===== config.mk =====
export PLATFORM = asap7
export DESIGN_NAME = kbd_sleep_ctrl
export DESIGN_NICKNAME = d
export VERILOG_FILES = /design/src/rtl/kbd_sleep_ctrl.sv
export SDC_FILE = /design/constraint.sdc
export NUM_CORES = 1
export LEC_CHECK = 0
export BUFFER_PORTS_ARGS = -buffer_cell BUFx2_ASAP7_75t_R
export CORE_MARGIN = 1.5
export CORE_UTILIZATION = 40
export CORNER = BC
export DETAILED_ROUTE_END_ITERATION = 7
export GPL_ROUTABILITY_DRIVEN = 0
export HOLD_SLACK_MARGIN = 15.0
export PLACE_DENSITY = 0.7
export SETUP_SLACK_MARGIN = 20.0
export SYNTH_ARGS = -nofsm -noshare
export SYNTH_HDL_FRONTEND = slang
export SYNTH_SLANG_ARGS = --single-unit

===== constraint.sdc =====
# times in ps, capacitances in fF
create_clock -name clk -period 290 [get_ports clk]
set_input_delay 58 -clock clk [delete_from_list [all_inputs] [get_ports clk]]
set_output_delay 58 -clock clk [all_outputs]
set_load 1 [all_outputs]

===== src/rtl/kbd_sleep_ctrl.sv =====
// Keyboard inactivity controller: forwards PS/2 bytes, dims then sleeps the
// display after idle timeouts, and wakes through a byte-dropping guard window.
module kbd_sleep_ctrl #(
    parameter int unsigned IDLE_LIM  = 100000000,
    parameter int unsigned WARN_LIM  = 50000000,
    parameter int unsigned GUARD_LIM = 1000000
) (
    input  logic       clk,
    input  logic       clrn,
    input  logic       ps_data,
    input  logic [7:0] data,
    input  logic       ready,
    input  logic       overflow,
    input  logic       sleep_req,
    output logic       nextdata_n,
    output logic [7:0] key_code,
    output logic       key_valid,
    output logic       display_on,
    output logic       dim,
    output logic       sleep,
    output logic       ovf_err
);

    typedef enum logic [1:0] {
        ACTIVE,
        WARN,
        SLEEP,
        GUARD
    } state_t;

    localparam logic [31:0] IDLE_LAST  = 32'(IDLE_LIM - 1);
    localparam logic [31:0] WARN_LAST  = 32'(WARN_LIM - 1);
    localparam logic [31:0] GUARD_LAST = 32'(GUARD_LIM - 1);

    state_t      r_state;
    state_t      w_state_nxt;
    logic [31:0] r_cnt;
    logic [31:0] w_cnt_nxt;
    logic        r_pop;
    logic        w_activity;
    logic        w_pop_now;
    logic        w_forward;

    assign w_activity = ~ps_data | ready;
    // A pop can only start when the previous pop phase has completed.
    assign w_pop_now  = ready & ~r_pop;
    assign w_forward  = w_pop_now & ((r_state == ACTIVE) | (r_state == WARN));

    always_comb begin
        w_state_nxt = r_state;
        w_cnt_nxt   = r_cnt;
        case (r_state)
            ACTIVE: begin
                if (sleep_req)              w_state_nxt = SLEEP;
                else if (w_activity)        w_cnt_nxt   = '0;
                else if (r_cnt == IDLE_LAST) w_state_nxt = WARN;
                else                        w_cnt_nxt   = r_cnt + 32'd1;
            end
            WARN: begin
                if (sleep_req)              w_state_nxt = SLEEP;
                else if (w_activity)        w_state_nxt = ACTIVE;
                else if (r_cnt == WARN_LAST) w_state_nxt = SLEEP;
                else                        w_cnt_nxt   = r_cnt + 32'd1;
            end
            SLEEP: begin
                w_cnt_nxt = '0;
                if (w_pop_now) w_state_nxt = GUARD;
            end
            GUARD: begin
                if (r_cnt == GUARD_LAST) w_state_nxt = ACTIVE;
                else                     w_cnt_nxt   = r_cnt + 32'd1;
            end
            default: w_state_nxt = ACTIVE;
        endcase
        if (w_state_nxt != r_state) w_cnt_nxt = '0;
    end

    always_ff @(posedge clk) begin
        if (!clrn) begin
            r_state    <= ACTIVE;
            r_cnt      <= '0;
            r_pop      <= 1'b0;
            nextdata_n <= 1'b1;
            key_valid  <= 1'b0;
            key_code   <= '0;
            display_on <= 1'b1;
            dim        <= 1'b0;
            sleep      <= 1'b0;
            ovf_err    <= 1'b0;
        end else begin
            r_state    <= w_state_nxt;
            r_cnt      <= w_cnt_nxt;
            r_pop      <= w_pop_now;
            nextdata_n <= ~w_pop_now;
            key_valid  <= w_forward;
            if (w_forward) key_code <= data;
            display_on <= (w_state_nxt != SLEEP);
            dim        <= (w_state_nxt == WARN);
            sleep      <= (w_state_nxt == SLEEP);
            if (overflow) ovf_err <= 1'b1;
        end
    end

endmodule


==> results.sh, run 1 <==
export IMPL_final_common_cell="DFFHQNx1"
export IMPL_initial_core_util_pct=40.7
export IMPL_worstPathRequired_ps=333
export IMPL_cap_violations=0
export IMPL_busiest_layer="M2"
export IMPL_m3_usage_pct=12.5
export IMPL_drt_wl_total_um=858
export IMPL_synth_seq_cells=49
export IMPL_synthDistinctLibCells=30
export IMPL_p_per_area_mw_per_mm2=10000
export IMPL_hp_class="in2reg"
export IMPL_insertion_delay_ps=44
export IMPL_syn_to_final_growth_pct=19.5
export IMPL_fin_nets=385
export IMPL_syn_inst=311
export IMPL_cts_sinks=49
export IMPL_dp_hpwl_um=603
export IMPL_ys_warn_count=1
export IMPL_m4_usage_pct=1.90
export IMPL_ys_seq_area_share_pct=36.8
export IMPL_rrSetupSlack_ps=24
export IMPL_yosysTopAreaCell="DFFHQNx1"
export IMPL_row_count=36
export IMPL_arrival_ps=309
export IMPL_crit_path_max_fanout=7
export IMPL_dieArea_um2=165
export IMPL_power_leakage_nw=31.3
export IMPL_antenna_cells=0
export IMPL_vias=3099
export IMPL_cts_buffers=5
export IMPL_ys_top_cells_by_area="DFFHQNx1, OA211x2, OR3x1"
export IMPL_drtIter0Drc=56
export IMPL_grt_pass1_vias=2897
export IMPL_vdd_drop_max_mv=3.48
export IMPL_die_h_um=12.9
export IMPL_grt_pass1_wl_um=1370
export IMPL_endpoint_kind="flop"
export IMPL_crit_path_start_kind="flop"
export IMPL_hold_viol=0
export IMPL_syn_cell_area_um2=38.9
export IMPL_max_slew_margin_pct=75.8
export IMPL_via_per_inst=6.98
export IMPL_drc=0
export IMPL_die_w_um=12.9
export IMPL_layout_common_cells="DFFHQNx1, INVx1, BUFx3, BUFx2, OR3x1"
export IMPL_worstMarginPinSlew_ps=77.6
export IMPL_rsz0062_at_grt="no"
export IMPL_avgRoutedWirePerCell_um=1.93
export IMPL_status="complete, no violations"
export IMPL_ctsHoldBuffers=0
export IMPL_grt_max_degree=18
export IMPL_clk_pin_slew_ps=36
export IMPL_root_buffer="BUFx2"
export IMPL_cts_tree="built"
export IMPL_finClkSkew_ps=5.15
export IMPL_grt_overflow=0
export IMPL_ant_nets=0
export IMPL_avgSynthCellArea_um2=0.125
export IMPL_final_period_utilization_pct=91.7
export IMPL_core_area_um2=95.5
export IMPL_cts_max_level=2
export IMPL_drt_pass1_iter_count=4
export IMPL_dpl_cell_area_um2=43.7
export IMPL_drv_slew=0
export IMPL_fill_cells=485
export IMPL_grtUsagem2_pct=14.6
export IMPL_finalSetupViolCount=0
export IMPL_synth_top_cell_area_share_pct=36.8
export IMPL_io_pins=28
export IMPL_finalInstanceArea_um2=46.5
export IMPL_grt_usage_pct=6.26
export IMPL_setup_tns_ps=0
export IMPL_crit_type="reg2reg"
export IMPL_io_buffers=27
export IMPL_syn_nets=325
export IMPL_period_needed_ps=266
export IMPL_cts_buffer_depth=2
export IMPL_fmax_ghz=3.76
export IMPL_drive_above_1_share_pct=38.2
-- repair_timing --
action / 4_1_cts / 5_1_grt
pin swaps: 3 / 5
gates resized for setup: 7 / 1
endpoints found under the setup margin: 27 / 14
setup buffers: 7 / 7
cloned: 3 / 0
-- final cells by class --
| cell class | instances | area (um^2) | share of cell area [%] |
|---|---|---|---|
| Timing Repair Buffer | 66 | 5.55 | 12.0 |
| Inverter | 37 | 1.62 | 3.48 |
| Multi-Input combinational cell | 212 | 22.1 | 47.6 |
| Sequential cell | 49 | 14.3 | 30.9 |
| Tap cell | 72 | 2.10 | 4.52 |
| Clock inverter | 2 | 0.146 | 0.314 |
| Clock buffer | 6 | 0.598 | 1.29 |
-- flip-flops by register name, summed over array words and instances (netlist names) --
signal / count
nextdata_n: 1
display_on: 1
ovf_err: 1
key_code: 8
r_cnt: 32
key_valid: 1
sleep: 1
dim: 1
r_pop: 1
r_state: 2
-- cell usage after synthesis --
library cell	count
AND2x2	17
AND3x1	23
AND4x1	4
AND5x1	7
AO21x1	16
AO22x1	1
AO31x2	1
AOI211x1	2
AOI21x1	5
BUFx2	11
BUFx3	1
BUFx6f	4
DFFHQNx1	49
INVx1	37
NAND2x1	18
NAND2x2	1
NAND3x1	1
NOR2x1	13
NOR3x1	5
OA211x2	19
OA21x2	6
OA221x2	1
OA31x2	1
OAI21x1	12
OR2x2	6
OR3x1	24
OR4x1	15
OR5x1	8
XNOR2x2	1
XOR2x2	2
-- worst paths after layout --
kind,from,to,cells after the start
setup / recovery,r_cnt[22],r_cnt[27],7
hold / removal,overflow,ovf_err,2
setup reg to reg,r_cnt[22],r_cnt[27],7
hold reg to reg,r_pop,r_pop,1
-- worst max-delay path, cell delays in order (launching register included) --
cell and delay, ps:
DFFHQNx2 52, OR4x1 31, OR3x1 23, OR4x1 32, OA211x2 27, OA221x2 33
OA211x2 37, OA211x2 30
-- report_power, final --
| group | switching (mW) | internal (mW) |
|---|---|---|
| combinational | 0.0350 | 0.0290 |
| clock | 0.0871 | 0.0513 |
| sequential | 0.00290 | 0.261 |
| total | 0.125 | 0.341 |
-- layer usage --
layer | routed length [um] | vias to the layer above | share of wire, %
M4 | 88 | 22 | 10
M3 | 411 | 214 | 48
M7 | 0 | - | 0
M6 | 2 | 0 | 0.23
M2 | 340 | 1626 | 40
M1 | - | 1234 | -
M5 | 14 | 3 | 1.6
-- cells by family (layout without fill, tap and decap cells) --
logic type | count (synthesis) | in the layout | share of synthesized area [%]
XOR/XNOR | 3 | 3 | 1.24
AO/OA/AOI/OAI | 64 | 67 | 19.0
flip-flops | 49 | 49 | 36.8
buffers and inverters | 53 | 111 | 7.95
AND/OR/NAND/NOR | 142 | 142 | 35.1
-- through the flow --
step / hold slack, ps / total power, mW / worst slack (ps) / cells / utilization, %
6_report: 25.2 / 0.466 / 24.0 / 444 / 48.6
5_1_grt: 23.5 / 0.477 / 20.5 / 444 / 48.6
4_1_cts: 25.9 / 0.466 / 21.6 / 437 / 48.0
3_5_place_dp: 42.6 / 0.333 / -11.2 / 419 / 45.8
3_3_place_gp: 42.5 / 0.333 / -6.35 / 419 / 45.8
2_1_floorplan: 40.2 / 0.318 / 4.62 / 311 / -
Power figures use the tool's default switching activity.
==> inputs of run 2 (changes only) <==
--- a/config.mk
+++ b/config.mk
@@ -7,12 +7,12 @@
 export LEC_CHECK = 0
 export BUFFER_PORTS_ARGS = -buffer_cell BUFx2_ASAP7_75t_R
 export CORE_MARGIN = 1.5
-export CORE_UTILIZATION = 40
+export CORE_UTILIZATION = 24
 export CORNER = BC
 export DETAILED_ROUTE_END_ITERATION = 7
 export GPL_ROUTABILITY_DRIVEN = 0
 export HOLD_SLACK_MARGIN = 15.0
-export PLACE_DENSITY = 0.7
+export PLACE_DENSITY = 0.51
 export SETUP_SLACK_MARGIN = 20.0
 export SYNTH_ARGS = -nofsm -noshare
 export SYNTH_HDL_FRONTEND = slang
==> run 2 against run 1 <==
  * Via count down 1.4%
  * Non-clock buffer count up 1
  * Wire length increased by 3.0%
  * Fmax shrank 2.8%
  * Flip-flop and latch count is the same
  * Critical path depth rose by 1
  * Global-route usage down 1.9 points
  * Sequential share of layout area down 0.73 points
  * Clock skew down 1.8 ps
  * Cell count increased by 4.1%
  * Utilization down 18 points
  * Highest routed layer is now M5
==> results.sh, run 2 (synthesized netlist as in run 1, its figures left out) <==
export IMPL_status="complete, no violations"
export IMPL_crit_type="reg2reg"
export IMPL_vias=3057
export IMPL_core_area_um2=158
export IMPL_fill_cells=725
export IMPL_die_h_um=15.7
export IMPL_dp_hpwl_um=656
export IMPL_r2r_end="r_cnt[30]"
export IMPL_cp_slowest_cell="DFFHQNx1"
export IMPL_place_inst=441
export IMPL_hold_viol=0
export IMPL_initial_core_util_pct=24.7
export IMPL_rrSetupSlack_ps=16
export IMPL_path_cells="AND5x2, AND5x1, AND5x2, AO22x2, OA221x2, OA211x2, BUFx4, AND3x1"
export IMPL_arrival_ps=311
export IMPL_max_slew_margin_pct=80.7
export IMPL_finalSetupViolCount=0
export IMPL_grt_usage_pct=4.32
export IMPL_final_common_cell="DFFHQNx1"
export IMPL_cts_sinks=49
export IMPL_crit_path_max_fanout=13
export IMPL_via_per_inst=6.62
export IMPL_cts_buffers=5
export IMPL_ctsHoldBuffers=0
export IMPL_avgRoutedWirePerCell_um=1.91
export IMPL_drv_slew=0
export IMPL_r2r_start="r_cnt[31]"
export IMPL_cap_violations=0
export IMPL_layout_common_cells="DFFHQNx1, BUFx3, INVx1, BUFx2, OR3x1"
export IMPL_power_leakage_nw=31.2
export IMPL_finalInstanceArea_um2=47.5
export IMPL_cts_tree="built"
export IMPL_reg2reg_depth=8
export IMPL_dp_slack_ps=7.54
export IMPL_crit_path_start_kind="flop"
export IMPL_cpPeakStageDelay_ps=47
export IMPL_power_uw=513
export IMPL_period_needed_ps=274
export IMPL_worstPathRequired_ps=328
export IMPL_endpoint="r_cnt[30]"
export IMPL_setup_tns_ps=0
export IMPL_cts_buffer_depth=2
export IMPL_grt_pass1_wl_um=1380
export IMPL_largest_reg_flops=32
export IMPL_max_flop_register="r_cnt"
export IMPL_worst_slack_ps=16.3
export IMPL_drc=0
export IMPL_io_buffers=27
export IMPL_grt_max_degree=27
export IMPL_finClkSkew_ps=3.36
export IMPL_min_from="overflow"
export IMPL_dpl_cell_area_um2=44.5
export IMPL_grt_pass1_vias=2766
export IMPL_ant_nets=0
export IMPL_die_w_um=15.7
export IMPL_clk_pin_slew_ps=22
export IMPL_root_buffer="BUFx4"
export IMPL_cts_max_level=2
export IMPL_crit_path_start="r_cnt[31]"
export IMPL_insertion_delay_ps=45
export IMPL_io_pins=28
export IMPL_hp_class="in2reg"
export IMPL_final_period_utilization_pct=94.4
export IMPL_final_cells=462
export IMPL_fin_nets=383
export IMPL_vdd_drop_max_mv=3.60
export IMPL_row_count=46
export IMPL_dieArea_um2=247
export IMPL_top_regs="r_cnt (32), key_code (8), r_state (2)"
export IMPL_rsz0062_at_grt="yes"
export IMPL_endpoint_kind="flop"
export IMPL_worstMarginPinSlew_ps=61.7
export IMPL_grt_overflow=0
export IMPL_drive_above_1_share_pct=37.6
export IMPL_p_per_area_mw_per_mm2=10800
export IMPL_cpMostUsedCell="AND5x2"
export IMPL_syn_to_final_growth_pct=22.2
export IMPL_drtIter0Drc=68
export IMPL_fmax_ghz=3.65
export IMPL_antenna_cells=0
export IMPL_drt_pass1_iter_count=2
export IMPL_drt_wl_total_um=884
[run 2: changes by cell type in the layout (fill, tap and decap cells not counted), sizes merged]
cell / before / now
BUF: 72 / 74
INV: 39 / 38
OA211: 22 / 19
[run 2: through the flow]
stage          utilization, %  hold slack [ps]
2_1_floorplan               -             40.2
5_1_grt                  30.1             23.5
3_3_place_gp             28.3             43.9
4_1_cts                  29.6             25.0
6_report                 30.1             25.6
3_5_place_dp             28.3             44.2
[run 2: final cells by class]
| cell class | count | area (um^2) | area share, % |
|---|---|---|---|
| clock buffer | 7 | 1.06 | 2.24 |
| multi-input combinational | 209 | 22.1 | 46.5 |
| timing repair buffer | 67 | 5.66 | 11.9 |
| sequential | 49 | 14.3 | 30.2 |
| inverter | 37 | 1.62 | 3.41 |
| tap | 92 | 2.68 | 5.65 |
| clock inverter | 1 | 0.0729 | 0.154 |
[run 2: layer usage]
metal	track usage (%)	wire [um]
M2	10.7	399
M3	8.14	392
M4	1.32	78
M5	0.840	13
M6	0	0
M7	0	0
[run 2: what timing repair did]
action | CTS | global route
pin swaps | 3 | 1
gates cloned | 0 | 1
setup endpoints to repair | 14 | 26
gates resized for setup | 4 | 2
setup buffers | 8 | 4
[run 2: worst max-delay path, delay by kind of cell, from the launching register on]
kind,cells,cell delay [ps]
DFF,1,47
and+or+nand+nor,4,119
buffers and inverters,1,29
AOI/OAI and AO/OA,3,68
[run 2: worst min path at each step]
stage                         end  slack (ps)  cells past startpoint
after floorplan             r_pop          40                      1
after global placement      r_pop          44                      1
after detailed placement    r_pop          44                      1
after CTS                 ovf_err          25                      2
after global routing      ovf_err          23                      2
final                     ovf_err          26                      2
[run 2: report_power, final]
part	switching, mW	internal (mW)	total, mW
clock network	0.0890	0.0975	0.186
logic	0.0338	0.0298	0.0636
registers	0.00306	0.260	0.263
total	0.126	0.387	0.513
==> inputs of run 3 (changes only) <==
--- a/config.mk
+++ b/config.mk
@@ -12,7 +12,7 @@
 export DETAILED_ROUTE_END_ITERATION = 7
 export GPL_ROUTABILITY_DRIVEN = 0
 export HOLD_SLACK_MARGIN = 15.0
-export PLACE_DENSITY = 0.51
+export PLACE_DENSITY = 0.49
 export SETUP_SLACK_MARGIN = 20.0
 export SYNTH_ARGS = -nofsm -noshare
 export SYNTH_HDL_FRONTEND = slang
==> constraint.sdc (replaced) <==
# times in ps, capacitances in fF
create_clock -name clk -period 350 [get_ports clk]
set_input_delay 70 -clock clk [delete_from_list [all_inputs] [get_ports clk]]
set_output_delay 70 -clock clk [all_outputs]
set_load 1 [all_outputs]
==> run 3 against run 2 <==
  * Clock power decreased by 35%
  * Clock skew decreased by 0.081 ps
  * Die area unchanged
  * Largest cell class unchanged
  * Largest power group unchanged
==> results.sh, run 3 (synthesized netlist as in run 1, its figures left out) <==
export IMPL_syn_to_final_growth_pct=12.1
export IMPL_drv_slew=0
export IMPL_setup_tns_ps=0
export IMPL_finClkSkew_ps=3.28
export IMPL_combPwrFrac_pct=12.8
export IMPL_max_flop_register="r_cnt"
export IMPL_cts_tree="built"
export IMPL_pwr_share_seq_pct=56.2
export IMPL_p_per_area_mw_per_mm2=8910
export IMPL_drive_above_1_share_pct=28.8
export IMPL_status="complete, no violations"
export IMPL_final_period_utilization_pct=89.6
export IMPL_vdd_drop_max_mv=1.97
export IMPL_p_sw_uw=96.6
export IMPL_finalInstanceArea_um2=43.6
export IMPL_register_area_um2=14.3
export IMPL_rsz0062_at_grt="no"
export IMPL_initial_core_util_pct=24.7
export IMPL_io_pins=28
export IMPL_cts_sinks=49
export IMPL_root_buffer="BUFx4"
export IMPL_crit_path_start_kind="flop"
export IMPL_period_needed_ps=314
export IMPL_cts_resized=0
export IMPL_io_buffers=27
export IMPL_avgRoutedWirePerCell_um=1.98
export IMPL_ctsHoldBuffers=0
export IMPL_final_common_cell="DFFHQNx1"
export IMPL_swShare_pct=24.9
export IMPL_p_int_uw=292
export IMPL_worstPathRequired_ps=394
export IMPL_layout_common_cells="DFFHQNx1, INVx1, BUFx2, OR3x1, AND3x1"
export IMPL_core_area_um2=158
export IMPL_drtIter0Drc=61
export IMPL_final_util_pct=27.7
export IMPL_endpoint_kind="flop"
export IMPL_crit_type="reg2reg"
export IMPL_vias=2873
export IMPL_clkPwrFrac_pct=31.1
export IMPL_cts_buffer_depth=2
export IMPL_cts_buffers=5
export IMPL_die_w_um=15.7
export IMPL_largest_reg_flops=32
export IMPL_drt_wl_total_um=851
export IMPL_fmax_ghz=3.19
export IMPL_antenna_cells=0
export IMPL_power_uw=388
export IMPL_grt_overflow=0
export IMPL_grt_pass1_vias=2652
export IMPL_crit_path_max_fanout=26
export IMPL_power_leakage_nw=25.7
export IMPL_grt_usage_pct=4.12
export IMPL_grt_pass1_wl_um=1340
export IMPL_max_slew_margin_pct=77.5
export IMPL_multi_input_area_um2=21.5
export IMPL_dieArea_um2=247
export IMPL_dpl_cell_area_um2=42.8
export IMPL_drt_pass1_iter_count=4
export IMPL_via_per_inst=6.70
export IMPL_hold_viol=0
export IMPL_finalSetupViolCount=0
export IMPL_hp_class="in2reg"
export IMPL_grt_max_degree=27
export IMPL_worstMarginPinSlew_ps=72.0
export IMPL_cap_violations=0
export IMPL_top_regs="r_cnt (32), key_code (8), r_state (2)"
export IMPL_insertion_delay_ps=44
export IMPL_cts_max_level=2
export IMPL_row_count=46
export IMPL_fin_nets=352
export IMPL_arrival_ps=357
export IMPL_die_h_um=15.7
export IMPL_ant_nets=0
export IMPL_clk_pin_slew_ps=20
export IMPL_cts_setup_buffers=0
export IMPL_fill_cells=722
export IMPL_drc=0
export IMPL_dp_hpwl_um=639
## run 3: path summary, 6_finish.rpt
check                               start        to  slack [ps]  cells past startpoint
worst min register to register      r_pop     r_pop          43                      1
worst min-delay path             overflow   ovf_err          39                      2
worst max-delay path            r_cnt[17]  r_cnt[5]          36                      7
worst max register to register  r_cnt[17]  r_cnt[5]          36                      7
## run 3: layout make-up
| type | count | share of cell area [%] |
|---|---|---|
| inverter | 37 | 3.71 |
| multi-input combinational | 209 | 49.3 |
| timing repair buffer | 36 | 6.32 |
| tap | 92 | 6.16 |
| sequential | 49 | 32.8 |
| clock buffer | 6 | 1.71 |
## run 3: power groups by stage
stage	combinational [mW]	clock, mW	sequential (mW)
after floorplan	0.0378	0	0.226
after global placement	0.0499	0	0.226
after detailed placement	0.0498	0	0.226
after CTS	0.0500	0.123	0.218
after global routing	0.0523	0.129	0.218
final	0.0497	0.121	0.218
## run 3: worst max-delay path: stages, from the launching register on
cell and delay, ps:
DFFHQNx1 59, OR4x1 32, OR4x1 29, OR4x1 30, AO22x1 29, OA221x2 30
OA211x2 53, OA211x2 45
## run 3: through the flow
step	setup WS (ps)	hold WS [ps]	std cells
detailed placement	32.5	43.1	423
global route	26.8	37.5	429
global placement	36.3	42.6	423
floorplan	57.4	40.2	311
finish	36.4	39.0	429
CTS	37.3	38.4	429
## run 3: routing by layer
| metal | up-vias | wire [um] | global-route usage, % |
|---|---|---|---|
| M1 | 1157 | - | - |
| M2 | 1572 | 389 | 10.3 |
| M3 | 130 | 392 | 7.88 |
| M4 | 14 | 57 | 1.19 |
| M5 | 0 | 12 | 0.609 |
| M6 | 0 | 0 | 0 |
| M7 | - | 0 | 0 |
